--- config.mk ---
export PLATFORM = ihp-sg13g2
export DESIGN_NAME = stream_burst_reader
export DESIGN_NICKNAME = d
export VERILOG_FILES = /design/src/rtl/stream_burst_pkg.sv /design/src/rtl/axis_out_reg.sv /design/src/rtl/stream_burst_reader.sv
export SDC_FILE = /design/constraint.sdc
export NUM_CORES = 1
export LEC_CHECK = 0
export ABC_AREA = 1
export BUFFER_PORTS_ARGS = -buffer_cell sg13g2_buf_1
export CAP_MARGIN = 20
export CORE_ASPECT_RATIO = 2
export CORE_UTILIZATION = 35
export DETAILED_ROUTE_END_ITERATION = 6
export PLACE_DENSITY = 0.67
export SLEW_MARGIN = 40
export SYNTH_ARGS = -nofsm -noshare
export SYNTH_HDL_FRONTEND = slang
export SYNTH_SLANG_ARGS = --single-unit
--- constraint.sdc ---
create_clock -name ap_clk -period 4.25 [get_ports ap_clk]
set_clock_uncertainty 0.1 [all_clocks]
set_input_delay 0.2125 -clock ap_clk [delete_from_list [all_inputs] [get_ports ap_clk]]
set_output_delay 0.2125 -clock ap_clk [all_outputs]
set_load 0.05 [all_outputs]
--- src/rtl/stream_burst_pkg.sv ---
// Shared constants for the burst-framing stream reader: default parameters,
// FSM state encoding and the idle-timer width helper.
package stream_burst_pkg;

    localparam int unsigned DEF_WIDTH     = 32;
    localparam int unsigned DEF_COUNT_W   = 11;
    localparam int unsigned DEF_BURST_LEN = 16;
    localparam int unsigned DEF_TIMEOUT   = 1024;

    // State encoding (plain constants for compatibility with older tools)
    localparam int unsigned STATE_W  = 2;
    localparam logic [1:0]  ST_IDLE  = 2'd0;
    localparam logic [1:0]  ST_BURST = 2'd1;
    localparam logic [1:0]  ST_FLUSH = 2'd2;

    // Bits needed to hold 0..timeout; never less than one bit
    function automatic int unsigned timer_width(input int unsigned timeout);
        return (timeout == 0) ? 1 : $clog2(timeout + 1);
    endfunction

endpackage

--- src/rtl/axis_out_reg.sv ---
// Single-entry valid/ready output register: one cycle of latency, full
// throughput, payload held stable while the consumer stalls.
module axis_out_reg #(
    parameter int unsigned PAYLOAD_W = 33
) (
    input  logic                 clk,
    input  logic                 rst_n,
    input  logic                 s_valid,
    input  logic [PAYLOAD_W-1:0] s_payload,
    output logic                 s_ready_c,
    output logic                 m_valid,
    output logic [PAYLOAD_W-1:0] m_payload,
    input  logic                 m_ready
);

    // Accept whenever the slot is empty or is being drained this cycle
    assign s_ready_c = !m_valid || m_ready;

    always_ff @(posedge clk or negedge rst_n) begin
        if (!rst_n) begin
            m_valid   <= 1'b0;
            m_payload <= '0;
        end else if (s_valid && s_ready_c) begin
            m_valid   <= 1'b1;
            m_payload <= s_payload;
        end else if (m_ready) begin
            m_valid   <= 1'b0;
        end
    end

endmodule

--- src/rtl/stream_burst_reader.sv ---
// Drains an upstream FIFO in fixed-length bursts framed with TLAST, flushing
// a partial fill after a programmable idle timeout.
module stream_burst_reader
    import stream_burst_pkg::*;
#(
    parameter int unsigned WIDTH     = DEF_WIDTH,
    parameter int unsigned COUNT_W   = DEF_COUNT_W,
    parameter int unsigned BURST_LEN = DEF_BURST_LEN,
    parameter int unsigned TIMEOUT   = DEF_TIMEOUT
) (
    input  logic               ap_clk,
    input  logic               ap_rst_n,
    input  logic [COUNT_W-1:0] count,
    input  logic [WIDTH-1:0]   in0_V_V_TDATA,
    input  logic               in0_V_V_TVALID,
    output logic               in0_V_V_TREADY,
    output logic [WIDTH-1:0]   out_V_V_TDATA,
    output logic               out_V_V_TVALID,
    output logic               out_V_V_TLAST,
    input  logic               out_V_V_TREADY,
    output logic               busy,
    output logic [15:0]        burst_cnt,
    output logic [15:0]        flush_cnt
);

    localparam int unsigned        TIMER_W     = timer_width(TIMEOUT);
    localparam logic [COUNT_W-1:0] BURST_LEN_C = COUNT_W'(BURST_LEN);
    localparam logic [TIMER_W-1:0] TIMEOUT_C   = TIMER_W'(TIMEOUT);

    logic [STATE_W-1:0] state_q, state_d;
    logic [COUNT_W-1:0] remaining_q, remaining_d;
    logic [TIMER_W-1:0] timer_q, timer_d;
    logic [15:0]        burst_cnt_q, flush_cnt_q;

    logic               reg_s_ready_c;
    logic               reg_m_valid;
    logic [WIDTH:0]     reg_m_payload;
    logic               in_hs;
    logic               out_last_hs;

    assign in0_V_V_TREADY = (state_q != ST_IDLE) && (remaining_q != '0) && reg_s_ready_c;
    assign in_hs          = in0_V_V_TVALID && in0_V_V_TREADY;
    assign out_last_hs    = reg_m_valid && out_V_V_TREADY && reg_m_payload[WIDTH];

    // Next-state, remaining and idle-timer logic
    always_comb begin
        state_d     = state_q;
        remaining_d = remaining_q;
        timer_d     = timer_q;
        case (state_q)
            ST_IDLE: begin
                if (count >= BURST_LEN_C) begin
                    state_d     = ST_BURST;
                    remaining_d = BURST_LEN_C;
                    timer_d     = '0;
                end else if (count == '0) begin
                    timer_d = '0;
                end else if ((TIMEOUT != 0) && (timer_q == TIMEOUT_C)) begin
                    state_d     = ST_FLUSH;
                    remaining_d = count;
                    timer_d     = '0;
                end else if (timer_q != TIMEOUT_C) begin
                    timer_d = timer_q + TIMER_W'(1);
                end
            end
            ST_BURST, ST_FLUSH: begin
                if (in_hs) begin
                    remaining_d = remaining_q - COUNT_W'(1);
                end
                // Leave only once the framed last word has been taken downstream
                if (out_last_hs) begin
                    state_d = ST_IDLE;
                end
            end
            default: begin
                state_d     = ST_IDLE;
                remaining_d = '0;
                timer_d     = '0;
            end
        endcase
    end

    always_ff @(posedge ap_clk or negedge ap_rst_n) begin
        if (!ap_rst_n) begin
            state_q     <= ST_IDLE;
            remaining_q <= '0;
            timer_q     <= '0;
        end else begin
            state_q     <= state_d;
            remaining_q <= remaining_d;
            timer_q     <= timer_d;
        end
    end

    // Completed-burst and completed-flush statistics, wrapping at 16 bits
    always_ff @(posedge ap_clk or negedge ap_rst_n) begin
        if (!ap_rst_n) begin
            burst_cnt_q <= '0;
            flush_cnt_q <= '0;
        end else if (out_last_hs) begin
            if (state_q == ST_BURST) begin
                burst_cnt_q <= burst_cnt_q + 16'd1;
            end else if (state_q == ST_FLUSH) begin
                flush_cnt_q <= flush_cnt_q + 16'd1;
            end
        end
    end

    axis_out_reg #(
        .PAYLOAD_W (WIDTH + 1)
    ) u_out_reg (
        .clk       (ap_clk),
        .rst_n     (ap_rst_n),
        .s_valid   (in_hs),
        .s_payload ({(remaining_q == COUNT_W'(1)), in0_V_V_TDATA}),
        .s_ready_c (reg_s_ready_c),
        .m_valid   (reg_m_valid),
        .m_payload (reg_m_payload),
        .m_ready   (out_V_V_TREADY)
    );

    assign out_V_V_TVALID = reg_m_valid;
    assign out_V_V_TDATA  = reg_m_payload[WIDTH-1:0];
    assign out_V_V_TLAST  = reg_m_payload[WIDTH];
    assign busy           = (state_q != ST_IDLE) || reg_m_valid;
    assign burst_cnt      = burst_cnt_q;
    assign flush_cnt      = flush_cnt_q;

endmodule

==> results of run 1 <==
## worst max-delay path: cells and delay by family, from the launching register on
| family | cells | cell delay, ns |
|---|---|---|
| and+or+nand+nor | 9 | 1.14 |
| buffers and inverters | 3 | 0.47 |
| DFF | 1 | 0.21 |
| AOI/OAI and AO/OA | 1 | 0.05 |
## synth_stat cells
master | instances | area share, %
a22oi_1 | 4 | 0.59
nor4_1 | 6 | 0.88
nor2b_1 | 6 | 0.74
dfrbpq_1 | 90 | 60
nand2b_1 | 3 | 0.37
nor2_1 | 15 | 1.5
nand2_2 | 5 | 0.74
buf_8 | 3 | 0.96
nand4_1 | 6 | 0.88
inv_1 | 42 | 3.1
nand3_1 | 19 | 2.3
nand2_1 | 41 | 4.0
a21o_1 | 5 | 0.86
buf_1 | 2 | 0.20
xnor2_1 | 24 | 4.7
and3_1 | 1 | 0.17
inv_2 | 1 | 0.098
nor2b_2 | 5 | 0.86
a21oi_1 | 14 | 1.7
nor2_2 | 5 | 0.74
o21ai_1 | 25 | 3.1
nor3_2 | 1 | 0.22
nor3_1 | 16 | 2.0
and2_1 | 3 | 0.37
mux2_1 | 32 | 7.8
buf_4 | 3 | 0.59
xor2_1 | 5 | 0.98
## flip-flops by register name, summed over array words and instances (netlist names)
| signal | cells |
|---|---|
| burst_cnt | 16 |
| flush_cnt | 16 |
| remaining_q | 11 |
| state_q | 2 |
| timer_q | 11 |
| u_out_reg.m_payload | 33 |
| u_out_reg.m_valid | 1 |
## cells by family after synthesis
| kind of cell | Yosys count | synth area share, % |
|---|---|---|
| buffers and inverters | 51 | 4.93 |
| AO/OA/AOI/OAI | 48 | 6.23 |
| multiplexers | 32 | 7.85 |
| AND/OR/NAND/NOR | 132 | 15.7 |
| XOR/XNOR | 29 | 5.69 |
| flip-flops | 90 | 59.6 |
## final cells by class
type | instances | area share, %
flip-flops and latches | 90 | 46.2
multi-input cells | 241 | 27.5
repair buffers | 169 | 15.6
clock buffers | 17 | 7.85
inverters | 43 | 2.47
clock inverters | 6 | 0.342
## worst min-delay path by stage
| stage | from | to | slack [ns] |
|---|---|---|---|
| finish | in0_V_V_TDATA[30] | u_out_reg.m_payload[30] | 0.02 |
| global route | in0_V_V_TDATA[29] | u_out_reg.m_payload[29] | 0.0002 |
| CTS | in0_V_V_TDATA[30] | u_out_reg.m_payload[30] | 0.006 |
| detailed placement | flush_cnt[15] | flush_cnt[15] | 0.17 |
| global placement | flush_cnt[15] | flush_cnt[15] | 0.17 |
| floorplan | timer_q[8] | timer_q[8] | 0.17 |
## per-layer routing
metal	up-vias	GRT usage [%]	routed length, µm
Metal4	0	0	232
Metal2	1448	17.4	8130
Metal3	61	8.39	5830
Metal5	-	0	0
Metal1	1710	-	-
## what timing repair did
item | CTS | global route
setup endpoints to repair | 0 | 0
endpoints found under the hold margin | 29 | 0
setup buffers | 0 | 0
hold buffers | 29 | 0
gates resized for setup | 0 | 0
## where the power goes
part           switching [mW]  internal (mW)  total, mW
sequential             0.0885           1.44       1.53
clock                   0.259          0.567      0.827
combinational           0.554          0.287      0.841
## cells in the final DEF (no fill, tap or decap)
cell	instances
nand2b_1	3
nor4_1	6
and3_1	1
xnor2_1	24
a22oi_1	4
nand3_1	19
nor2_1	15
xor2_1	5
buf_16	16
nor2b_1	6
nand2_1	41
o21ai_1	25
nor2b_2	5
inv_2	1
nor3_2	1
inv_1	48
dfrbpq_1	90
a21o_1	5
nand2_2	5
mux2_1	32
nor2_2	5
nor3_1	16
a21oi_1	14
buf_8	1
buf_1	140
nand4_1	6
and2_1	3
dlygate4sd3_1	29
## per-stage QoR
stage | util [%] | hold WS, ns
floorplan | - | 0.172
global placement | 39.7 | 0.169
detailed placement | 39.7 | 0.173
CTS | 45.7 | 0.00632
global route | 45.7 | 0.000172
finish | 45.7 | 0.0181
==> reports/metrics.yaml, run 1 <==
crit_slowest_cell: "dfrbpq_1"
critical_path.startpoint: "remaining_q[1]"
n_antenna_cell: 0
maxCapViolCount: 0
io_buffers: 114
netlist_area_mm2: 0.00740
grtUsageTotal_pct: 6.14
synth_warnings: 1
finalPower_mw: 3.20
synth.ff_latch_count: 90
clk_pin_slew_ns: 0.03
rsz0062_at_grt: "false"
numCtsBuffers: 17
drt_wl_total_um: 14200
ys_types: 27
grt_pass1_vias: 3316
grt_max_degree: 17
timing.rr.end: "remaining_q[6]"
crit_top_cell: "buf_1"
worstRegToRegCells: 13
ios: 115
maxSlewViolCount: 0
drcViolationCount: 0
antenna_found_initial: 0
seqCellArea_mm2: 0.00441
dpl.cell_count: 514
tightestPinTransition_ns: 0.301
violations: "fanout limit"
path_cells: "nor2_2, nand3_1, nand2b_1, nor2_2, nand4_1, nand3_1, nand2_1, nand2_2, buf_1, buf_1, buf_1, nand2_1, o21ai_1"
ctsRootBufferMaster: "buf_8"
layout_setup_ws_ns: 2.17
syn-num-nets: 429
syn_area_per_cell_um2: 19.4
min_period_over_period_pct: 49.0
drt_iter0_markers: 214
num-fill-cells: 1192
path_class: "register to register"
crit_end: "remaining_q[6]"
tap_cells: 0
antenna_left: 0
firstDrtPassIters: 4
multi_input_area_mm2: 0.00263
r2r_setup_slack_ns: 2.17
setup_violations: 0
crit_fanout: 8
p_leak_nw: 777
fin_crit_ns: 2.08
cpPeakStageDelay_ns: 0.21
crit-reg2reg-launch: "remaining_q[1]"
placed_cell_area_mm2: 0.00829
vias: 3219
hold-path-cell-count: 2
ir_worst_vdd_mv: 3.64
final_cells: 566
dp_slack_ns: 2.18
dieWidth_um: 138
outcome: "finished, violations left"
setup_tns_ns: 0
worstSetupEndpointType: "register"
vias_per_cell: 5.69
grt_pass1_wl_um: 22600
syn2layout_area_growth_pct: 29.0
cts_sinks: 90
max_freq_mhz: 480
slew_headroom_pct: 88.0
clk_latency_ns: 0.30
final_cell_area_mm2: 0.00954
cp.arrival_ns: 2.15
hpwl_um: 11200
hold_violations: 0
h-tree-depth: 4
hp-class: "input pin to register"
die_area_mm2: 0.0332
drive_above_1_share_pct: 6.01
postSynthCellCount: 382
initial_utilization_pct: 35.5
crit_path_start_kind: "register"
grt_overflow: 0
cts_tree: "built"
clockBufferDepth: 2
die_y_um: 241
core.rowCount: 54
critPathRequiredTime_ns: 4.31
layout.nets: 609
routedWlPerCell_um: 25.1
drv_fanout: 1
coreArea_mm2: 0.0209
routabilityCongestion: 0.541
power_density_mw_per_mm2: 335
ys_seq_area_share_pct: 59.6
No activity file was read; power rests on OpenSTA's default activity.
==> run 2: changes to the inputs <==
--- a/config.mk
+++ b/config.mk
@@ -5,7 +5,7 @@
 export SDC_FILE = /design/constraint.sdc
 export NUM_CORES = 1
 export LEC_CHECK = 0
-export ABC_AREA = 1
+export ABC_AREA = 0
 export BUFFER_PORTS_ARGS = -buffer_cell sg13g2_buf_1
 export CAP_MARGIN = 20
 export CORE_ASPECT_RATIO = 2
==> constraint.sdc (replaced) <==
create_clock -name ap_clk -period 2.05 [get_ports ap_clk]
set_clock_uncertainty 0.1 [all_clocks]
set_input_delay 0.1025 -clock ap_clk [delete_from_list [all_inputs] [get_ports ap_clk]]
set_output_delay 0.1025 -clock ap_clk [all_outputs]
set_load 0.05 [all_outputs]
==> reports/metrics.yaml, run 2 <==
cts_tree: "built"
max_freq_mhz: 579
drcViolationCount: 0  # unchanged
die_y_um: 242  # +0.63%
vias_per_cell: 6.16  # +8.3%
coreArea_mm2: 0.0211  # +0.94%
h-tree-depth: 4  # unchanged
crit_end: "in0_V_V_TREADY"
layout.nets: 603  # -0.99%
antenna_left: 0  # unchanged
layout_commonest_cell: "buf_1"
crit-reg2reg-launch: "u_out_reg.m_valid"
worstSetupEndpointType: "primary output"
regMostFlops: "u_out_reg.m_payload"
fin_crit_ns: 1.73
drt_iter0_markers: 196  # -8.4%
ys_types: 28  # +3.7%
cp.arrival_ns: 1.53  # -0.62 ns
p_leak_nw: 775  # -0.16%
clockBufferDepth: 2  # unchanged
maxSlewViolCount: 0  # unchanged
hpwl_um: 11900  # +6.1%
grtUsageTotal_pct: 6.64  # +0.49 points
maxCapViolCount: 0  # unchanged
core.rowCount: 54  # unchanged
grt_max_degree: 17  # unchanged
synth_warnings: 1  # unchanged
postSynthCellCount: 368  # -3.7%
r2r_setup_slack_ns: 0.34  # -1.83 ns
setup_tns_ns: 0  # unchanged
ir_worst_vdd_mv: 7.41  # +100%
ctsRootBufferMaster: "buf_8"
routedWlPerCell_um: 28.2  # +12%
drive_above_1_share_pct: 4.64  # -1.4 points
ys_seq_area_share_pct: 58.7  # -0.86 points
drt_wl_total_um: 15800  # +11%
hold_violations: 0  # unchanged
final_cell_mix: "buf_1, dfrbpq_1, dlygate4sd3_1"
crit_fanout: 8  # unchanged
numCtsBuffers: 17  # unchanged
synth_top_area_share_pct: 58.7  # -0.86 points
grt_pass1_wl_um: 24600  # +8.8%
cts_sinks: 90  # unchanged
critPathRequiredTime_ns: 1.85  # -2.46 ns
antenna_found_initial: 0  # unchanged
syn2layout_area_growth_pct: 30.5
dieWidth_um: 139  # +0.54%
grt_pass1_vias: 3528  # +6.4%
ios: 115  # unchanged
drv_fanout: 1  # unchanged
min_period_over_period_pct: 84.3
vias: 3450  # +7.2%
tap_cells: 0  # unchanged
final_cells: 560  # -1.1%
n_antenna_cell: 0  # unchanged
final_cell_area_mm2: 0.00980  # +2.7%
slew_headroom_pct: 80.3  # -7.7 points
power_density_mw_per_mm2: 666  # +99%
grt_overflow: 0  # unchanged
worstRegToRegCells: 5  # -8
cts_setup_buffers: 0  # unchanged
syn_area_per_cell_um2: 20.4  # +5.3%
critical_path.startpoint: "remaining_q[7]"
path_class: "register to primary output"
synth_top_cell_by_area: "dfrbpq_1"
violations: "fanout limit"
netlist_area_mm2: 0.00751  # +1.5%
tightestPinTransition_ns: 0.493  # +0.192 ns
dp_slack_ns: 0.358  # -1.82 ns
initial_utilization_pct: 35.7  # +0.19 points
syn-num-nets: 415  # -3.3%
synth.ff_latch_count: 90  # unchanged
die_area_mm2: 0.0336  # +1.2%
outcome: "finished, violations left"
layout_setup_ws_ns: 0.322  # -1.84 ns
rsz0062_at_grt: "false"
placed_cell_area_mm2: 0.00845  # +1.9%
hp-class: "input pin to register"
num-fill-cells: 1180  # -1.0%
synth_common_cells: "dfrbpq_1, mux2_1, nand2_1"
setup_violations: 0  # unchanged
largest_reg_flops: 33  # unchanged
dpl.cell_count: 502  # -2.3%
clk_pin_slew_ns: 0.03  # about the same
clk_latency_ns: 0.29  # about the same
synthMostInstantiatedCell: "dfrbpq_1"
hold-path-cell-count: 5  # +3
io_buffers: 114  # unchanged
cts_resized: 0  # unchanged
routabilityCongestion: 0.532  # -1.7%
yosys-top-cells-area: "dfrbpq_1, mux2_1, xnor2_1, xor2_1, nand2_1"
firstDrtPassIters: 5  # +1
crit_path_start_kind: "register"
ys.flop_type: "dfrbpq_1"
timing.rr.end: "flush_cnt[14]"
[run 2: worst max-delay path, cell delays in order (launching register included)]
cell and delay [ns]:
dfrbpq_1 0.20, nor4_1 0.34, and3_1 0.22, buf_1 0.17, nor3_1 0.09, buf_1 0.20
[run 2: cells by family after synthesis]
family                    after synthesis  share of synthesized area, %
and+or+nand+nor                       133                          16.9
DFF                                    90                          58.7
AOI/OAI and AO/OA                      42                          5.43
xor gates and xnor gates               41                          7.92
muxes                                  34                          8.21
buffers and inverters                  28                          2.85
[run 2: report_power, final]
part	switching, mW	internal, mW
Sequential	0.215	2.99
Clock	0.543	1.18
Combinational	1.06	0.543
[run 2: worst min-delay path by stage]
stage / endpoint / start / slack [ns]
final: remaining_q[4] / count[7] / 0.02
after global routing: remaining_q[4] / count[7] / 0.05
after CTS: remaining_q[0] / count[0] / 0.004
after detailed placement: remaining_q[10] / remaining_q[10] / 0.17
after global placement: remaining_q[10] / remaining_q[10] / 0.16
after floorplan: burst_cnt[0] / ap_rst_n / 0.1
[run 2: final cells by class]
| cell class | instances | area, µm² | area share (%) |
|---|---|---|---|
| multi-input cells | 250 | 2890 | 29.5 |
| clock inverters | 6 | 32.7 | 0.333 |
| inverters | 17 | 92.5 | 0.944 |
| flip-flops and latches | 90 | 4410 | 45.0 |
| repair buffers | 180 | 1630 | 16.6 |
| clock buffers | 17 | 749 | 7.65 |
[run 2: per-stage QoR]
stage / utilization (%) / hold WS, ns / total power, mW
2_1_floorplan: - / 0.0995 / 4.36
3_3_place_gp: 40.1 / 0.162 / 4.75
3_5_place_dp: 40.1 / 0.166 / 4.78
4_1_cts: 46.4 / 0.00356 / 6.56
5_1_grt: 46.5 / 0.0460 / 6.78
6_report: 46.5 / 0.0231 / 6.53
[run 2: layer usage]
| metal | vias to the layer above | routed length [µm] | global-route usage, % | share of wire (%) |
|---|---|---|---|---|
| Metal3 | 112 | 6700 | 9.38 | 42 |
| Metal2 | 1593 | 8380 | 18.1 | 53 |
| Metal5 | - | 14 | 0 | 0.089 |
| Metal1 | 1743 | - | - | - |
| Metal4 | 2 | 677 | 0.181 | 4.3 |
[run 2: repair_timing]
| action | 4_1_cts | 5_1_grt |
|---|---|---|
| endpoints found under the hold margin | 34 | 1 |
| hold buffers | 34 | 1 |
| endpoints found under the setup margin | 0 | 0 |
==> run 3: changes to the inputs <==
--- a/config.mk
+++ b/config.mk
@@ -5,7 +5,7 @@
 export SDC_FILE = /design/constraint.sdc
 export NUM_CORES = 1
 export LEC_CHECK = 0
-export ABC_AREA = 0
+export ABC_AREA = 1
 export BUFFER_PORTS_ARGS = -buffer_cell sg13g2_buf_1
 export CAP_MARGIN = 20
 export CORE_ASPECT_RATIO = 2
==> constraint.sdc (replaced) <==
create_clock -name ap_clk -period 1.8 [get_ports ap_clk]
set_clock_uncertainty 0.1 [all_clocks]
set_input_delay 0.09 -clock ap_clk [delete_from_list [all_inputs] [get_ports ap_clk]]
set_output_delay 0.09 -clock ap_clk [all_outputs]
set_load 0.05 [all_outputs]
==> reports/metrics.yaml, run 3 (synthesis gave the netlist of run 1 again) <==
outcome: "finished, violations left"
violations: "fanout limit"
firstDrtPassIters: 4  # -1
grt_pass1_vias: 3388  # -4.0%
hold_end: "u_out_reg.m_payload[32]"
drive_above_1_share_pct: 7.53  # +2.9 points
wl_metal2_um: 8470  # +1.1%
finalPower_mw: 7.68  # +18%
coreArea_mm2: 0.0209  # -0.93%
path_class: "input pin to register"
slew_headroom_pct: 88.7  # +8.3 points
n_antenna_cell: 0  # unchanged
cts_resized: 0  # unchanged
dieWidth_um: 138  # -0.54%
layout_setup_ws_ns: 0.0762  # -0.245 ns
crit_path_start_kind: "input pin"
die_y_um: 241  # -0.62%
min_period_over_period_pct: 95.8
worstSetupEndpointType: "register"
clockBufferDepth: 2  # unchanged
drt_wl_total_um: 14600  # -7.7%
drv_fanout: 1  # unchanged
p_leak_nw: 761  # -1.8%
regMostFlops: "u_out_reg.m_payload"
min-delay-start: "in0_V_V_TVALID"
worstRegToRegCells: 12  # +7
largest_reg_flops: 33  # unchanged
hold_violations: 0  # unchanged
ctsRootBufferMaster: "buf_8"
hold-path-cell-count: 4  # -1
maxSlewViolCount: 0  # unchanged
crit-reg2reg-launch: "u_out_reg.m_valid"
clk_latency_ns: 0.29  # about the same
ios: 115  # unchanged
setup_violations: 0  # unchanged
grt_pass1_wl_um: 22700  # -7.7%
critical_path.startpoint: "out_V_V_TREADY"
power_density_mw_per_mm2: 778  # +17%
wl_metal4_um: 260  # -62%
max_freq_mhz: 580
placed_cell_area_mm2: 0.00841  # -0.43%
antenna_left: 0  # unchanged
r2r_setup_slack_ns: 0.12  # -0.22 ns
cts_sinks: 90  # unchanged
timing.rr.end: "flush_cnt[12]"
crit_fanout: 3  # -5
vias_per_cell: 5.58  # -9.5%
final_cell_area_mm2: 0.00987  # +0.69%
layout_commonest_cell: "buf_1"
tap_cells: 0  # unchanged
final_cell_mix: "buf_1, dfrbpq_1, inv_1"
tightestPinTransition_ns: 0.284  # -0.209 ns
fin_crit_ns: 1.72
grtUsageTotal_pct: 6.17  # -0.47 points
h-tree-depth: 4  # unchanged
hpwl_um: 11400  # -3.9%
hp-class: "input pin to register"
cts_tree: "built"
clk_pin_slew_ns: 0.03  # about the same
cp.arrival_ns: 1.79  # +0.26 ns
ir_worst_vdd_mv: 9.54  # +29%
whs_ns: 0.00840  # -0.0147 ns
vias: 3256  # -5.6%
rsz0062_at_grt: "true"
die_area_mm2: 0.0332  # -1.2%
initial_utilization_pct: 35.5  # -0.19 points
syn2layout_area_growth_pct: 33.3
setup_tns_ns: 0  # unchanged
numCtsBuffers: 17  # unchanged
critPathRequiredTime_ns: 1.87  # +0.02 ns
grt_max_degree: 17  # unchanged
grt_overflow: 0  # unchanged
routedWlPerCell_um: 24.9  # -12%
routabilityCongestion: 0.540  # +1.5%
dp_slack_ns: 0.113  # -0.244 ns
antenna_found_initial: 0  # unchanged
drcViolationCount: 0  # unchanged
io_buffers: 114  # unchanged
wl_metal3_um: 5820  # -13%
core.rowCount: 54  # unchanged
maxCapViolCount: 0  # unchanged
layout.nets: 627  # +4.0%
drt_iter0_markers: 169  # -14%
-- run 3: changes by cell type in the layout (fill, tap and decap cells not counted), moves of 6 or more --
| cell | before | now |
|---|---|---|
| nand4_1 | 14 | 6 |
| inv_1 | 23 | 48 |
| xor2_1 | 18 | 5 |
| nor2_1 | 22 | 15 |
| nand2_1 | 29 | 41 |
| nand3_1 | 13 | 19 |
-- run 3: final cells by class --
cell class / instances / area, µm²
Fill cell: 1172 / 11000
Clock buffer: 17 / 749
Clock inverter: 6 / 32.7
Sequential cell: 90 / 4410
Multi-Input combinational cell: 241 / 2630
Inverter: 43 / 236
Timing Repair Buffer: 187 / 1810
-- run 3: metal layers --
| metal | vias to the layer above | part of all wire (%) | track usage (%) |
|---|---|---|---|
| Metal1 | 1744 | - | - |
| Metal2 | 1452 | 58 | 17.2 |
| Metal3 | 60 | 40 | 8.60 |
| Metal4 | 0 | 1.8 | 0.0141 |
| Metal5 | - | 0 | 0 |
-- run 3: worst max path at each step --
stage	slack (ns)	end
after floorplan	0.07	burst_cnt[12]
after global placement	0.18	flush_cnt[12]
after detailed placement	0.11	flush_cnt[12]
after CTS	0.06	flush_cnt[12]
after global routing	-0.06	flush_cnt[12]
final	0.08	flush_cnt[12]
-- run 3: timing repair --
item	CTS	global route
hold endpoints to repair	39	0
hold buffers	39	0
setup endpoints to repair	0	11
setup buffers	0	2
-- run 3: power breakdown --
part           switching (mW)  internal (mW)  total (mW)
combinational            1.33          0.787        2.12
sequential              0.204           3.41        3.61
clock                   0.606           1.34        1.94
total                    2.14           5.53        7.68
-- run 3: worst max-delay path: stages --
cell	delay (ns)
dlygate4sd3_1	0.36
buf_1	0.10
nand3_1	0.15
inv_2	0.06
nand3_1	0.09
buf_4	0.11
nor2b_2	0.07
nand3_1	0.15
nor2b_2	0.10
nand3_1	0.18
nor2b_2	0.10
nand2_2	0.08
nor2_2	0.06
xnor2_1	0.09
-- run 3: per-stage QoR --
stage | util, % | std cells
floorplan | - | 382
finish | 47.3 | 584
global route | 47.3 | 584
detailed placement | 40.3 | 520
CTS | 47.1 | 582
global placement | 40.3 | 520
